`config.mk`:
```
export PLATFORM = asap7
export DESIGN_NAME = ram_access_frontend_flat
export DESIGN_NICKNAME = d
export VERILOG_FILES = /design/src/rtl/ram_access_frontend_if.sv /design/src/rtl/ram_access_frontend.sv /design/src/flat_wrapper.sv
export SDC_FILE = /design/constraint.sdc
export NUM_CORES = 1
export LEC_CHECK = 0
export ABC_AREA = 1
export BUFFER_PORTS_ARGS = -buffer_cell BUFx2_ASAP7_75t_R
export CAP_MARGIN = 30
export CORE_MARGIN = 1.5
export CORE_UTILIZATION = 31
export CORNER = WC
export CTS_BUF_LIST = BUFx8_ASAP7_75t_R
export CTS_CLUSTER_DIAMETER = 5
export DETAILED_ROUTE_END_ITERATION = 16
export GPL_ROUTABILITY_DRIVEN = 0
export PLACE_DENSITY = 0.9
export SYNTH_ARGS = -nofsm -noshare
export SYNTH_HDL_FRONTEND = slang
export SYNTH_SLANG_ARGS = --single-unit
```
`constraint.sdc`:
```
# times in ps, capacitances in fF
create_clock -name clk -period 790 [get_ports clk]
set_input_delay 158 -clock clk [delete_from_list [all_inputs] [get_ports clk]]
set_output_delay 158 -clock clk [all_outputs]
set_load 2 [all_outputs]
```
`src/rtl/ram_access_frontend_if.sv`:
```
// Command/response bus between a requester (master) and ram_access_frontend (slave).
// Carries byte-addressed read/write commands and the registered read response.
interface ram_access_frontend_if #(
  parameter int DATA_WIDTH      = 64,
  parameter int BYTE_ADDR_WIDTH = 16
);
  logic                       cmd_valid;
  logic                       cmd_ready;
  logic                       cmd_write;
  logic [BYTE_ADDR_WIDTH-1:0] cmd_addr;
  logic [DATA_WIDTH-1:0]      cmd_wdata;
  logic [DATA_WIDTH/8-1:0]    cmd_wstrb;
  logic                       rsp_valid;
  logic                       rsp_ready;
  logic [DATA_WIDTH-1:0]      rsp_rdata;
  logic                       rsp_err;
  logic                       rsp_write;

  modport master (
    output cmd_valid, cmd_write, cmd_addr, cmd_wdata, cmd_wstrb, rsp_ready,
    input  cmd_ready, rsp_valid, rsp_rdata, rsp_err, rsp_write
  );

  modport slave (
    input  cmd_valid, cmd_write, cmd_addr, cmd_wdata, cmd_wstrb, rsp_ready,
    output cmd_ready, rsp_valid, rsp_rdata, rsp_err, rsp_write
  );
endinterface

```
`src/rtl/ram_access_frontend.sv`:
```
// Serialises byte-addressed read/write commands onto a single-port RAM and returns read responses.
// Define RAM_FRONTEND_WRITE_ACK_EN to make writes produce a response as well.
module ram_access_frontend #(
  parameter int DATA_WIDTH      = 64,
  parameter int MEM_DEPTH       = 256,
  parameter int ADDR_WIDTH      = $clog2(MEM_DEPTH),
  parameter int BYTE_ADDR_WIDTH = 16
) (
  input  logic                    clk,
  input  logic                    rst_n,
  ram_access_frontend_if.slave    bus,
  output logic [ADDR_WIDTH-1:0]   ram_addr,
  output logic                    ram_read_enable,
  input  logic [DATA_WIDTH-1:0]   ram_read_data,
  output logic [DATA_WIDTH-1:0]   ram_write_data,
  output logic [DATA_WIDTH/8-1:0] ram_write_enable
);
  localparam int OFFSET_BITS = $clog2(DATA_WIDTH / 8);
  localparam logic [BYTE_ADDR_WIDTH-1:0] DEPTH_LIMIT = BYTE_ADDR_WIDTH'(MEM_DEPTH);

  logic [BYTE_ADDR_WIDTH-1:0] word_idx;
  logic                       in_range;
  logic                       slot_free;
  logic                       ready_raw;
  logic                       accept;
  logic                       rsp_fire;
  logic                       rsp_valid_q;
  logic                       rsp_err_q;
  logic                       data_sel_q;
`ifdef RAM_FRONTEND_WRITE_ACK_EN
  logic                       rsp_write_q;
`endif

  assign word_idx  = bus.cmd_addr >> OFFSET_BITS;
  assign in_range  = word_idx < DEPTH_LIMIT;
  assign slot_free = !rsp_valid_q || bus.rsp_ready;

  // Writes leave the held RAM read data alone, so only the ACK build makes them wait on the response slot.
`ifdef RAM_FRONTEND_WRITE_ACK_EN
  assign ready_raw = slot_free;
  assign rsp_fire  = accept;
`else
  assign ready_raw = bus.cmd_write || slot_free;
  assign rsp_fire  = accept && !bus.cmd_write;
`endif

  assign bus.cmd_ready = rst_n && ready_raw;
  assign accept        = bus.cmd_valid && bus.cmd_ready;

  always_comb begin
    ram_addr         = word_idx[ADDR_WIDTH-1:0];
    ram_write_data   = bus.cmd_wdata;
    ram_read_enable  = 1'b0;
    ram_write_enable = '0;
    if (accept && in_range) begin
      if (bus.cmd_write) begin
        ram_write_enable = bus.cmd_wstrb;
      end else begin
        ram_read_enable = 1'b1;
      end
    end
  end

  // data_sel_q picks the RAM output only for in-range reads; errors and write acks return zero.
  always_ff @(posedge clk) begin
    if (!rst_n) begin
      rsp_valid_q <= 1'b0;
      rsp_err_q   <= 1'b0;
      data_sel_q  <= 1'b0;
`ifdef RAM_FRONTEND_WRITE_ACK_EN
      rsp_write_q <= 1'b0;
`endif
    end else if (rsp_fire) begin
      rsp_valid_q <= 1'b1;
      rsp_err_q   <= !in_range;
      data_sel_q  <= in_range && !bus.cmd_write;
`ifdef RAM_FRONTEND_WRITE_ACK_EN
      rsp_write_q <= bus.cmd_write;
`endif
    end else if (bus.rsp_ready) begin
      rsp_valid_q <= 1'b0;
      rsp_err_q   <= 1'b0;
      data_sel_q  <= 1'b0;
`ifdef RAM_FRONTEND_WRITE_ACK_EN
      rsp_write_q <= 1'b0;
`endif
    end
  end

  assign bus.rsp_valid = rsp_valid_q;
  assign bus.rsp_err   = rsp_err_q;
  assign bus.rsp_rdata = data_sel_q ? ram_read_data : '0;
`ifdef RAM_FRONTEND_WRITE_ACK_EN
  assign bus.rsp_write = rsp_write_q;
`else
  assign bus.rsp_write = 1'b0;
`endif

endmodule

```
`src/flat_wrapper.sv`:
```
// flat-port wrapper written by rule: the top's interface ports become plain ports
module ram_access_frontend_flat 
#(
  parameter int DATA_WIDTH      = 64,
  parameter int MEM_DEPTH       = 256,
  parameter int ADDR_WIDTH      = $clog2(MEM_DEPTH),
  parameter int BYTE_ADDR_WIDTH = 16
)
  (clk, rst_n, ram_addr, ram_read_enable, ram_read_data, ram_write_data, ram_write_enable, bus_cmd_valid, bus_cmd_write, bus_cmd_addr, bus_cmd_wdata, bus_cmd_wstrb, bus_rsp_ready, bus_cmd_ready, bus_rsp_valid, bus_rsp_rdata, bus_rsp_err, bus_rsp_write);
  ram_access_frontend_if #(.DATA_WIDTH(DATA_WIDTH), .BYTE_ADDR_WIDTH(BYTE_ADDR_WIDTH)) bus_i ();
  input  logic clk;
  input  logic rst_n;
  output logic [ADDR_WIDTH-1:0] ram_addr;
  output logic ram_read_enable;
  input  logic [DATA_WIDTH-1:0] ram_read_data;
  output logic [DATA_WIDTH-1:0] ram_write_data;
  output logic [DATA_WIDTH/8-1:0] ram_write_enable;
  input wire logic [$bits(bus_i.cmd_valid)-1:0] bus_cmd_valid;
  input wire logic [$bits(bus_i.cmd_write)-1:0] bus_cmd_write;
  input wire logic [$bits(bus_i.cmd_addr)-1:0] bus_cmd_addr;
  input wire logic [$bits(bus_i.cmd_wdata)-1:0] bus_cmd_wdata;
  input wire logic [$bits(bus_i.cmd_wstrb)-1:0] bus_cmd_wstrb;
  input wire logic [$bits(bus_i.rsp_ready)-1:0] bus_rsp_ready;
  output wire logic [$bits(bus_i.cmd_ready)-1:0] bus_cmd_ready;
  output wire logic [$bits(bus_i.rsp_valid)-1:0] bus_rsp_valid;
  output wire logic [$bits(bus_i.rsp_rdata)-1:0] bus_rsp_rdata;
  output wire logic [$bits(bus_i.rsp_err)-1:0] bus_rsp_err;
  output wire logic [$bits(bus_i.rsp_write)-1:0] bus_rsp_write;
  assign bus_i.cmd_valid = bus_cmd_valid;
  assign bus_i.cmd_write = bus_cmd_write;
  assign bus_i.cmd_addr = bus_cmd_addr;
  assign bus_i.cmd_wdata = bus_cmd_wdata;
  assign bus_i.cmd_wstrb = bus_cmd_wstrb;
  assign bus_i.rsp_ready = bus_rsp_ready;
  assign bus_cmd_ready = bus_i.cmd_ready;
  assign bus_rsp_valid = bus_i.rsp_valid;
  assign bus_rsp_rdata = bus_i.rsp_rdata;
  assign bus_rsp_err = bus_i.rsp_err;
  assign bus_rsp_write = bus_i.rsp_write;
  ram_access_frontend #(.DATA_WIDTH(DATA_WIDTH), .MEM_DEPTH(MEM_DEPTH), .ADDR_WIDTH(ADDR_WIDTH), .BYTE_ADDR_WIDTH(BYTE_ADDR_WIDTH)) u_core (.clk(clk), .rst_n(rst_n), .bus(bus_i), .ram_addr(ram_addr), .ram_read_enable(ram_read_enable), .ram_read_data(ram_read_data), .ram_write_data(ram_write_data), .ram_write_enable(ram_write_enable));
endmodule
```
==> impl_metrics.py, run 1 <==
metrics = {
    "synthesis": {
        "synthesis.nets": 414,
        "ys_warn_count": 1,
        "yosysTopAreaCell": "NOR2x1",
        "syn_avg_cell_area_um2": 0.07784,
        "ys_ff_latch": 3,
        "synth_top_area_share_pct": 29.74,
        "synth_area_um2": 20.00,
        "postSynthCellCount": 257,
        "ys_seq_area_share_pct": 4.373,
        "yosys-top-cells-area": "NOR2x1 (30%), BUFx2 (29%), INVx1 (16%)",
        "ys_types": 18,
    },
    "place": {
        "pre_cts_slack_ps": 196.8,
        "io_buffer_count": 157,
        "dp_hpwl_um": 645,
    },
    "pwr": {
        "power_uw": 27.32,
        "p_per_area_nw_per_um2": 992.6,
        "p_leak_nw": 418.8,
        "ir_drop_mv": 0.3216,
    },
    "routing": {
        "drtIter0Drc": 29,
        "drt.antenna.violating_nets": 0,
        "routedWlPerCell_um": 1.777,
        "wirelength_um": 702,
        "drcViolationCount": 0,
        "vias_per_cell": 5.020,
        "drt_pass1_iterations": 2,
        "vias": 1983,
    },
    "clock_tree": {
        "path_clk_slew_ps": 13,
        "clk_latency_ps": 57,
        "clockBufferDepth": 2,
        "ctsHoldBuffers": 0,
        "clock_sinks": 3,
        "post_cts.repair.setup_buffers": 0,
        "numCtsBuffers": 3,
        "cts.htree.levels": 1,
        "cts_resized": 0,
        "cts_tree": "built",
        "clockRootBuffer": "BUFx8",
    },
    "timing": {
        "setup-tns-final_ps": 0,
        "setup_viol": 0,
        "finalWorstSetupSlack_ps": 197.8,
        "max_slew_margin_pct": 44.49,
        "worstMarginPinSlew_ps": 177.6,
        "hold_violations": 0,
        "finClkSkew_ps": 0.7212,
        "rsz0062_at_grt": "no",
        "slew_violations": 0,
        "min_period_over_period_pct": 74.96,
        "layout_min_cycle_time_ps": 592.2,
        "fmax_mhz": 1689,
    },
    "global_routing": {
        "grt_overflow": 0,
        "grt_use_total_pct": 6.469,
        "grt_max_degree": 39,
        "grt_pass1_vias": 1963,
        "grt_pass1_wl_um": 1014,
    },
    "critical_path": {
        "path_cells": "BUFx2 -> INVx5 -> AOI21x1 -> NAND2x2 -> OR2x2 -> NOR2x2 -> BUFx2",
        "critPathMaxStageDelay_ps": 71,
        "cp_slowest_cell": "OR2x2",
        "critPathRequiredTime_ps": 632,
        "crit_fanout": 8,
        "critPathLaunchType": "input port",
        "critPathArrivalTime_ps": 434,
        "critPathMostFrequentCell": "BUFx2",
        "setup.worst_path.end_class": "primary output",
        "path_class": "input port to primary output",
    },
    "floorplan": {
        "fp-row-count": 29,
        "dieWidth_um": 11.03,
        "die_area_um2": 121.7,
        "num_io_pins": 306,
        "die_h_um": 11.03,
        "initial_core_util_pct": 31.97,
        "coreArea_um2": 62.58,
    },
    "job": {
        "drv_cap": 0,
    },
    "layout": {
        "antennaDiodeCount": 0,
        "final-seq-area_um2": 0.9040,
        "nFillCells": 309,
        "drive_gt1_share_pct": 52.23,
        "final_net_count": 495,
        "multi_input_area_um2": 9.419,
        "areaGrowthSynthToFinish_pct": 37.61,
    },
    "hold_path": {
        "min_path_type": "register to register",
    },
    "run_status": {
        "outcome": "completed",
    },
}
-- cell usage after synthesis --
cell and count:
NOR3x1 4, OAI21x1 2, OR2x2 3, INVx5 1, INVx2 1, NOR2x1 68, DFFHQNx1 3, NAND2x1 8
BUFx12f 2, NAND2x2 1, NAND3x1 1, TIELOx1 1, BUFx2 80, OA21x2 1, NOR2x2 6, INVx1 72
AOI21x1 2, AND4x2 1
-- per-layer routing --
layer	wire, um	vias up	GRT usage [%]
M1	-	784	-
M2	220	789	12.10
M3	231	175	10.15
M4	116	149	3.788
M5	76	76	2.901
M6	56	10	5.521
M7	1	-	0
-- area by class of cell --
cell class,instances,share of cell area (%)
Multi-Input combinational cell,97,34.22
Timing Repair Buffer,158,42.11
Tie cell,1,0.1589
Clock inverter,1,0.1589
Clock buffer,3,1.907
Inverter,74,12.02
Tap cell,58,6.144
Sequential cell,3,3.284
-- worst max-delay path: cells and delay by family --
| kind | cells | cell delay [ps] |
|---|---|---|
| buffers and inverters | 3 | 106 |
| and+or+nand+nor | 3 | 134 |
| AOI/OAI and AO/OA | 1 | 32 |
-- report_power, final --
| group | internal (mW) | switching [mW] | leakage, nW |
|---|---|---|---|
| sequential | 0.00371 | 0.000117 | 8.67 |
| clock | 0.0102 | 0.00216 | 10.3 |
| combinational | 0.00565 | 0.00509 | 400 |
| total | 0.0195 | 0.00736 | 419 |
-- metrics by stage --
step	hold slack (ps)	util [%]	instances	area [um2]
after detailed placement	114.4	43.08	391	26.96
after global placement	114.7	43.08	391	26.96
after floorplan	99.50	-	257	20.00
final	116.3	43.99	395	27.53
after CTS	117.0	43.99	395	27.53
after global routing	122.5	43.99	395	27.53
-- final timing paths --
kind / startpoint / to / slack [ps] / cells after the start
worst min-delay path: u_core.bus.rsp_err$_SDFFE_PN0P_ / u_core.bus.rsp_err$_SDFFE_PN0P_ / 116 / 3
worst max register to register: u_core.data_sel_q$_SDFFE_PN0P_ / u_core.data_sel_q$_SDFFE_PN0P_ / 504 / 3
worst max-delay path: bus_cmd_write / ram_write_enable[0] / 198 / 7
worst min register to register: u_core.bus.rsp_err$_SDFFE_PN0P_ / u_core.bus.rsp_err$_SDFFE_PN0P_ / 116 / 3
-- cells in the final DEF, fill, tap and decap left out, drive strengths merged --
master / n
NOR2: 74
DFFHQN: 3
AND4: 1
NAND3: 1
NAND2: 9
OA21: 1
NOR3: 4
AOI21: 2
OR2: 3
BUF: 161
OAI21: 2
INV: 75
TIELO: 1
-- sequential cells by signal (all words and copies together), names as in the netlist --
name / count
u_core.bus.rsp_err: 1
u_core.bus.rsp_valid: 1
u_core.data_sel_q: 1
-- kinds of logic (layout without fill, tap and decap cells) --
| kind of cell | count (synthesis) | after routing | share of synthesized area, % |
|---|---|---|---|
| buffers and inverters | 156 | 236 | 48.32 |
| AOI/OAI and AO/OA | 5 | 5 | 2.843 |
| and+or+nand+nor | 92 | 92 | 44.24 |
| other | 1 | 1 | 0.2187 |
| DFF | 3 | 3 | 4.373 |
Note: power is estimated with default switching activity, not from simulation.
==> run 2, diff against run 1 <==
--- a/config.mk
+++ b/config.mk
@@ -9,13 +9,13 @@
 export BUFFER_PORTS_ARGS = -buffer_cell BUFx2_ASAP7_75t_R
 export CAP_MARGIN = 30
 export CORE_MARGIN = 1.5
-export CORE_UTILIZATION = 31
+export CORE_UTILIZATION = 28
 export CORNER = WC
 export CTS_BUF_LIST = BUFx8_ASAP7_75t_R
 export CTS_CLUSTER_DIAMETER = 5
 export DETAILED_ROUTE_END_ITERATION = 16
 export GPL_ROUTABILITY_DRIVEN = 0
-export PLACE_DENSITY = 0.9
+export PLACE_DENSITY = 0.83
 export SYNTH_ARGS = -nofsm -noshare
 export SYNTH_HDL_FRONTEND = slang
 export SYNTH_SLANG_ARGS = --single-unit
==> constraint.sdc (replaced) <==
# times in ps, capacitances in fF
create_clock -name clk -period 620 [get_ports clk]
set_input_delay 124 -clock clk [delete_from_list [all_inputs] [get_ports clk]]
set_output_delay 124 -clock clk [all_outputs]
set_load 2 [all_outputs]
==> run 2 against run 1 <==
Effect of this change: clock-buffer cell count unchanged; global-route usage shrank 0.69 points; critical path type unchanged; clock power is 28% higher; critical path depth unchanged; largest power group unchanged; clock skew is essentially flat; via count is essentially flat; sequential share of layout area barely moved.
==> impl_metrics.py, run 2 (synthesized netlist as in run 1, its figures left out) <==
metrics = {
    "place": {
        "place_area_um2": 27.03,
        "io_buffer_count": 157,
        "dp_hpwl_um": 617.2,
        "place_inst": 394,
    },
    "layout": {
        "antennaDiodeCount": 0,
        "final_cells": 398,
        "final_cell_mix": "BUFx2 (158), INVx1 (73), NOR2x1 (68)",
        "multi_input_area_um2": 9.419,
        "final_area_um2": 27.60,
        "final_common_cell": "BUFx2",
        "nFillCells": 343,
        "final_net_count": 496,
        "areaGrowthSynthToFinish_pct": 37.97,
        "drive_gt1_share_pct": 52.37,
        "final-seq-area_um2": 0.9040,
    },
    "timing": {
        "rsz0062_at_grt": "no",
        "setup_viol": 0,
        "finClkSkew_ps": 0.6964,
        "worstMarginPinSlew_ps": 211.6,
        "slew_violations": 0,
        "setup-tns-final_ps": 0,
        "layout_min_cycle_time_ps": 525.0,
        "max_slew_margin_pct": 33.87,
        "min_period_over_period_pct": 84.68,
        "fmax_mhz": 1905,
        "hold_violations": 0,
    },
    "pwr": {
        "p_per_area_nw_per_um2": 1258,
        "ir_drop_mv": 0.4943,
        "p_leak_nw": 418.0,
    },
    "critical_path": {
        "critPathLaunchType": "input port",
        "critPathArrivalTime_ps": 401,
        "crit_family": "simple AND/OR/NAND/NOR gates",
        "setup.worst_path.end_class": "primary output",
        "path_depth": 7,
        "critPathMostFrequentCell": "BUFx2",
        "crit_buf_inv": 3,
        "critPathMaxStageDelay_ps": 70,
        "rr_worst_depth": 4,
        "path_cells": "BUFx2 -> INVx5 -> AOI21x1 -> NAND2x2 -> OR2x2 -> NOR2x2 -> BUFx2",
        "crit_fanout": 8,
        "cp_slowest_cell": "OR2x2",
        "critPathRequiredTime_ps": 496,
        "path_class": "input port to primary output",
    },
    "floorplan": {
        "dieWidth_um": 11.45,
        "coreArea_um2": 68.23,
        "die_area_um2": 131.1,
        "num_io_pins": 306,
        "fp-row-count": 30,
        "initial_core_util_pct": 29.32,
        "die_h_um": 11.45,
    },
    "clock_tree": {
        "clk_latency_ps": 57,
        "post_cts.repair.setup_buffers": 0,
        "cts_tree": "built",
        "clockRootBuffer": "BUFx8",
        "ctsHoldBuffers": 0,
        "clock_sinks": 3,
        "path_clk_slew_ps": 13,
        "cts_resized": 0,
        "numCtsBuffers": 3,
        "cts.htree.levels": 1,
        "clockBufferDepth": 2,
    },
    "global_routing": {
        "grt_use_m4_pct": 4.274,
        "grt_pass1_vias": 1925,
        "grt_overflow": 0,
        "grt_use_total_pct": 5.782,
        "grt_pass1_wl_um": 992,
        "grt_use_m3_pct": 8.912,
        "busiest_layer": "M2",
        "grt.m2_usage_pct": 10.08,
        "grt_max_degree": 40,
    },
    "routing": {
        "routedWlPerCell_um": 1.724,
        "wirelength_um": 686,
        "drt.antenna.violating_nets": 0,
        "vias": 1982,
        "drt_pass1_iterations": 2,
        "drtIter0Drc": 19,
        "drcViolationCount": 0,
        "vias_per_cell": 4.980,
    },
    "hold_path": {
        "min_path_type": "input port to register",
        "hold_depth": 3,
    },
    "job": {
        "drv_cap": 0,
    },
    "run_status": {
        "outcome": "completed",
    },
}
run 2: final cells by class:
type	instances	share of cell area, %
clock inverters	1	0.1585
repair buffers	159	42.05
multi-input cells	97	34.13
flip-flops and latches	3	3.275
well taps	60	6.339
inverters	74	11.99
clock buffers	3	1.902
tie cells	1	0.1585
run 2: routing by layer:
metal	part of all wire (%)	wire length (um)
M5	13	91
M4	17	115
M7	0.15	1
M3	33	229
M6	6.7	46
M2	30	203
run 2: path summary, 6_finish.rpt:
check / startpoint / endpoint / slack [ps]
max: bus_cmd_write / ram_write_enable[0] / 95
min: rst_n / u_core.bus.rsp_err$_SDFFE_PN0P_ / 105
max reg2reg: u_core.data_sel_q$_SDFFE_PN0P_ / u_core.data_sel_q$_SDFFE_PN0P_ / 312
min reg2reg: u_core.bus.rsp_err$_SDFFE_PN0P_ / u_core.bus.rsp_err$_SDFFE_PN0P_ / 116
run 2: report_power, final:
group	switching (mW)	total [mW]	internal (mW)	leakage [nW]
sequential	0.000101	0.00484	0.00473	8.67
clock	0.00278	0.0158	0.0130	10.3
combinational	0.00650	0.0141	0.00720	399
run 2: through the flow:
step | total power [mW] | hold WS [ps] | worst slack [ps] | utilization (%)
after floorplan | 0.02082 | 99.50 | 160.8 | -
after global placement | 0.01887 | 112.8 | 100.2 | 39.62
after detailed placement | 0.01907 | 114.4 | 95.01 | 39.62
after CTS | 0.03487 | 104.4 | 94.77 | 40.45
after global routing | 0.03602 | 104.7 | 82.50 | 40.45
final | 0.03471 | 105.2 | 94.97 | 40.45
run 2: worst min-delay path: stages:
cell and delay [ps]:
BUFx2 30, OAI21x1 13, NOR2x1 13
==> run 3, diff against run 2 <==
--- a/config.mk
+++ b/config.mk
@@ -5,17 +5,17 @@
 export SDC_FILE = /design/constraint.sdc
 export NUM_CORES = 1
 export LEC_CHECK = 0
-export ABC_AREA = 1
+export ABC_AREA = 0
 export BUFFER_PORTS_ARGS = -buffer_cell BUFx2_ASAP7_75t_R
 export CAP_MARGIN = 30
 export CORE_MARGIN = 1.5
-export CORE_UTILIZATION = 28
+export CORE_UTILIZATION = 24
 export CORNER = WC
 export CTS_BUF_LIST = BUFx8_ASAP7_75t_R
 export CTS_CLUSTER_DIAMETER = 5
 export DETAILED_ROUTE_END_ITERATION = 16
 export GPL_ROUTABILITY_DRIVEN = 0
-export PLACE_DENSITY = 0.83
+export PLACE_DENSITY = 0.85
 export SYNTH_ARGS = -nofsm -noshare
 export SYNTH_HDL_FRONTEND = slang
 export SYNTH_SLANG_ARGS = --single-unit
==> constraint.sdc (replaced) <==
# times in ps, capacitances in fF
create_clock -name clk -period 490 [get_ports clk]
set_input_delay 98 -clock clk [delete_from_list [all_inputs] [get_ports clk]]
set_output_delay 98 -clock clk [all_outputs]
set_load 2 [all_outputs]
==> run 3 against run 2 <==
Effect of this change: total power increased by 8.0%; clock power increased by 25%; worst setup slack got worse by 64 ps; first-iteration DRC count increased by 100%; largest power group unchanged; combinational power decreased by 18%.
==> impl_metrics.py, run 3 <==
metrics = {
    "synthesis": {
        "yosys-top-cells-area": "AND2x2 (43%), BUFx2 (39%), DFFHQNx1 (5.9%)",
        "synth.most_common_cell": "BUFx2",
        "synth_area_um2": 14.73,
        "synth_top_area_share_pct": 42.77,
        "yosys.area_share.simple_pct": 49.41,
        "postSynthCellCount": 174,
        "yosysTopAreaCell": "AND2x2",
        "ys_types": 17,
        "netlist_top_cells_count": "BUFx2 (79), AND2x2 (72), INVx1 (5)",
        "synthArstFlopShare_pct": 0,
        "synth_comb_area_leader": "simple AND/OR/NAND/NOR gates",
        "syn_avg_cell_area_um2": 0.08463,
        "synthesis.nets": 331,
        "ys_seq_area_share_pct": 5.941,
        "synth_xor_area_share_pct": 0,
        "synth_adder_area_share_pct": 0,
        "synth_compound_area_share_pct": 3.762,
        "synth_flop_cell": "DFFHQNx1",
        "ys_warn_count": 1,
        "ys_ff_latch": 3,
    },
    "timing": {
        "slew_violations": 0,
        "fmax_mhz": 2178,
        "finClkSkew_ps": 0.5828,
        "worstMarginPinSlew_ps": 190.0,
        "min_period_over_period_pct": 93.68,
        "hold_slack_ps": 79.39,
        "setup_viol": 0,
        "layout_min_cycle_time_ps": 459.0,
        "setup-tns-final_ps": 0,
        "rsz0062_at_grt": "no",
        "max_slew_margin_pct": 40.61,
        "hold_violations": 0,
    },
    "pwr": {
        "p_int_uw": 30.03,
        "p_leak_nw": 451.3,
        "power_switching_share_pct": 18.69,
        "p_per_area_nw_per_um2": 1650,
        "p_clk_share_pct": 52.9,
        "p_switching_uw": 7.008,
        "ir_drop_mv": 0.6207,
        "pwr-share-comb_pct": 30.9,
        "seq_power_share_pct": 16.3,
    },
    "hold_path": {
        "min_path_type": "input port to register",
    },
    "routing": {
        "vias": 1614,
        "vias_per_cell": 5.157,
        "drtIter0Drc": 38,
        "drt_pass1_iterations": 2,
        "routedWlPerCell_um": 2.045,
        "drt.antenna.violating_nets": 0,
        "drcViolationCount": 0,
        "wirelength_um": 640,
    },
    "layout": {
        "final_cell_mix": "BUFx2 (157), AND2x2 (72), INVx1 (5)",
        "antennaDiodeCount": 0,
        "drive_gt1_share_pct": 93.00,
        "final_cells": 313,
        "final_net_count": 415,
        "final_core_util_pct": 38.64,
        "final_common_cell": "BUFx2",
        "areaGrowthSynthToFinish_pct": 54.26,
    },
    "global_routing": {
        "grt_overflow": 0,
        "grt_max_degree": 65,
        "grt_pass1_wl_um": 931,
        "grt_pass1_vias": 1548,
        "grt_use_total_pct": 6.180,
    },
    "critical_path": {
        "path_class": "input port to primary output",
        "crit_fanout": 8,
        "setup.worst_path.end_class": "primary output",
        "critPathArrivalTime_ps": 361,
        "critPathLaunchType": "input port",
        "critPathRequiredTime_ps": 392,
    },
    "clock_tree": {
        "cts_resized": 0,
        "clockRootBuffer": "BUFx8",
        "clk_latency_ps": 57,
        "clock_sinks": 3,
        "cts_tree": "built",
        "cts.htree.levels": 1,
        "clockBufferDepth": 2,
        "post_cts.repair.setup_buffers": 0,
        "numCtsBuffers": 3,
        "path_clk_slew_ps": 13,
        "ctsHoldBuffers": 0,
    },
    "run_status": {
        "outcome": "completed",
    },
    "job": {
        "drv_cap": 0,
    },
    "floorplan": {
        "num_io_pins": 306,
        "fp-row-count": 28,
        "initial_core_util_pct": 25.05,
        "coreArea_um2": 58.79,
        "die_area_um2": 117.4,
        "die_h_um": 10.83,
        "dieWidth_um": 10.83,
    },
    "place": {
        "place_inst": 309,
        "dp_hpwl_um": 588.5,
        "io_buffer_count": 157,
    },
}
[run 3: cell count changes after synthesis, moves of 2 or more]
cell / delta
NAND2x1: -7
NOR3x1: -3
INVx1: -67
NOR2x1: -67
AND2x2: +72
OR2x2: -2
BUFx12f: -2
NOR2x2: -6
[run 3: stage by stage]
step | instance area (um2) | total power, mW | setup slack, ps
3_5_place_dp | 22.15 | 0.01786 | 30.00
3_3_place_gp | 22.15 | 0.01775 | 33.56
4_1_cts | 22.72 | 0.03779 | 29.98
5_1_grt | 22.72 | 0.03908 | 19.80
6_report | 22.72 | 0.03749 | 30.97
2_1_floorplan | 14.73 | 0.02015 | 92.20
[run 3: area by class of cell]
class / instances / area (um2)
well taps: 56 / 1.633
repair buffers: 158 / 11.53
clock inverters: 1 / 0.04374
tie cells: 1 / 0.04374
fillers: 274 / 36.07
multi-input cells: 86 / 7.829
clock buffers: 3 / 0.5249
flip-flops and latches: 3 / 0.8748
inverters: 5 / 0.2333
[run 3: final timing paths]
| check | to | from | cells after the start | slack, ps |
|---|---|---|---|---|
| max | ram_write_enable[7] | bus_cmd_addr[11] | 6 | 31 |
| min | u_core.data_sel_q$_SDFFE_PN0P_ | rst_n | 2 | 79 |
| min reg2reg | u_core.bus.rsp_err$_SDFFE_PN0P_ | u_core.bus.rsp_err$_SDFFE_PN0P_ | 2 | 99 |
| max reg2reg | u_core.data_sel_q$_SDFFE_PN0P_ | u_core.bus.rsp_valid$_SDFFE_PN0P_ | 4 | 208 |
[run 3: worst max-delay path: stages]
cell and delay, ps:
BUFx2 24, OR4x1 68, NOR2x1 27, AND4x2 73, AND2x2 39, BUFx2 31
[run 3: logic make-up (layout without fill, tap and decap cells)]
kind of cell,count (synthesis),count (layout)
buffers and inverters,84,167
flip-flops,3,3
AO/OA/AOI/OAI,5,5
AND/OR/NAND/NOR,81,81
other,1,1
[run 3: power by group through the flow]
stage	combinational (mW)	clock, mW	sequential, mW
final	0.0116	0.0198	0.00609
after detailed placement	0.0116	0	0.00623
after CTS	0.0117	0.0200	0.00609
after floorplan	0.0139	0	0.00620
after global routing	0.0122	0.0208	0.00610
after global placement	0.0115	0	0.00623
[run 3: metal layers]
layer	global-route usage, %	routed length (um)
M2	11.15	204
M3	7.881	172
M4	6.283	145
M5	4.016	83
M6	3.609	34
M7	0	0
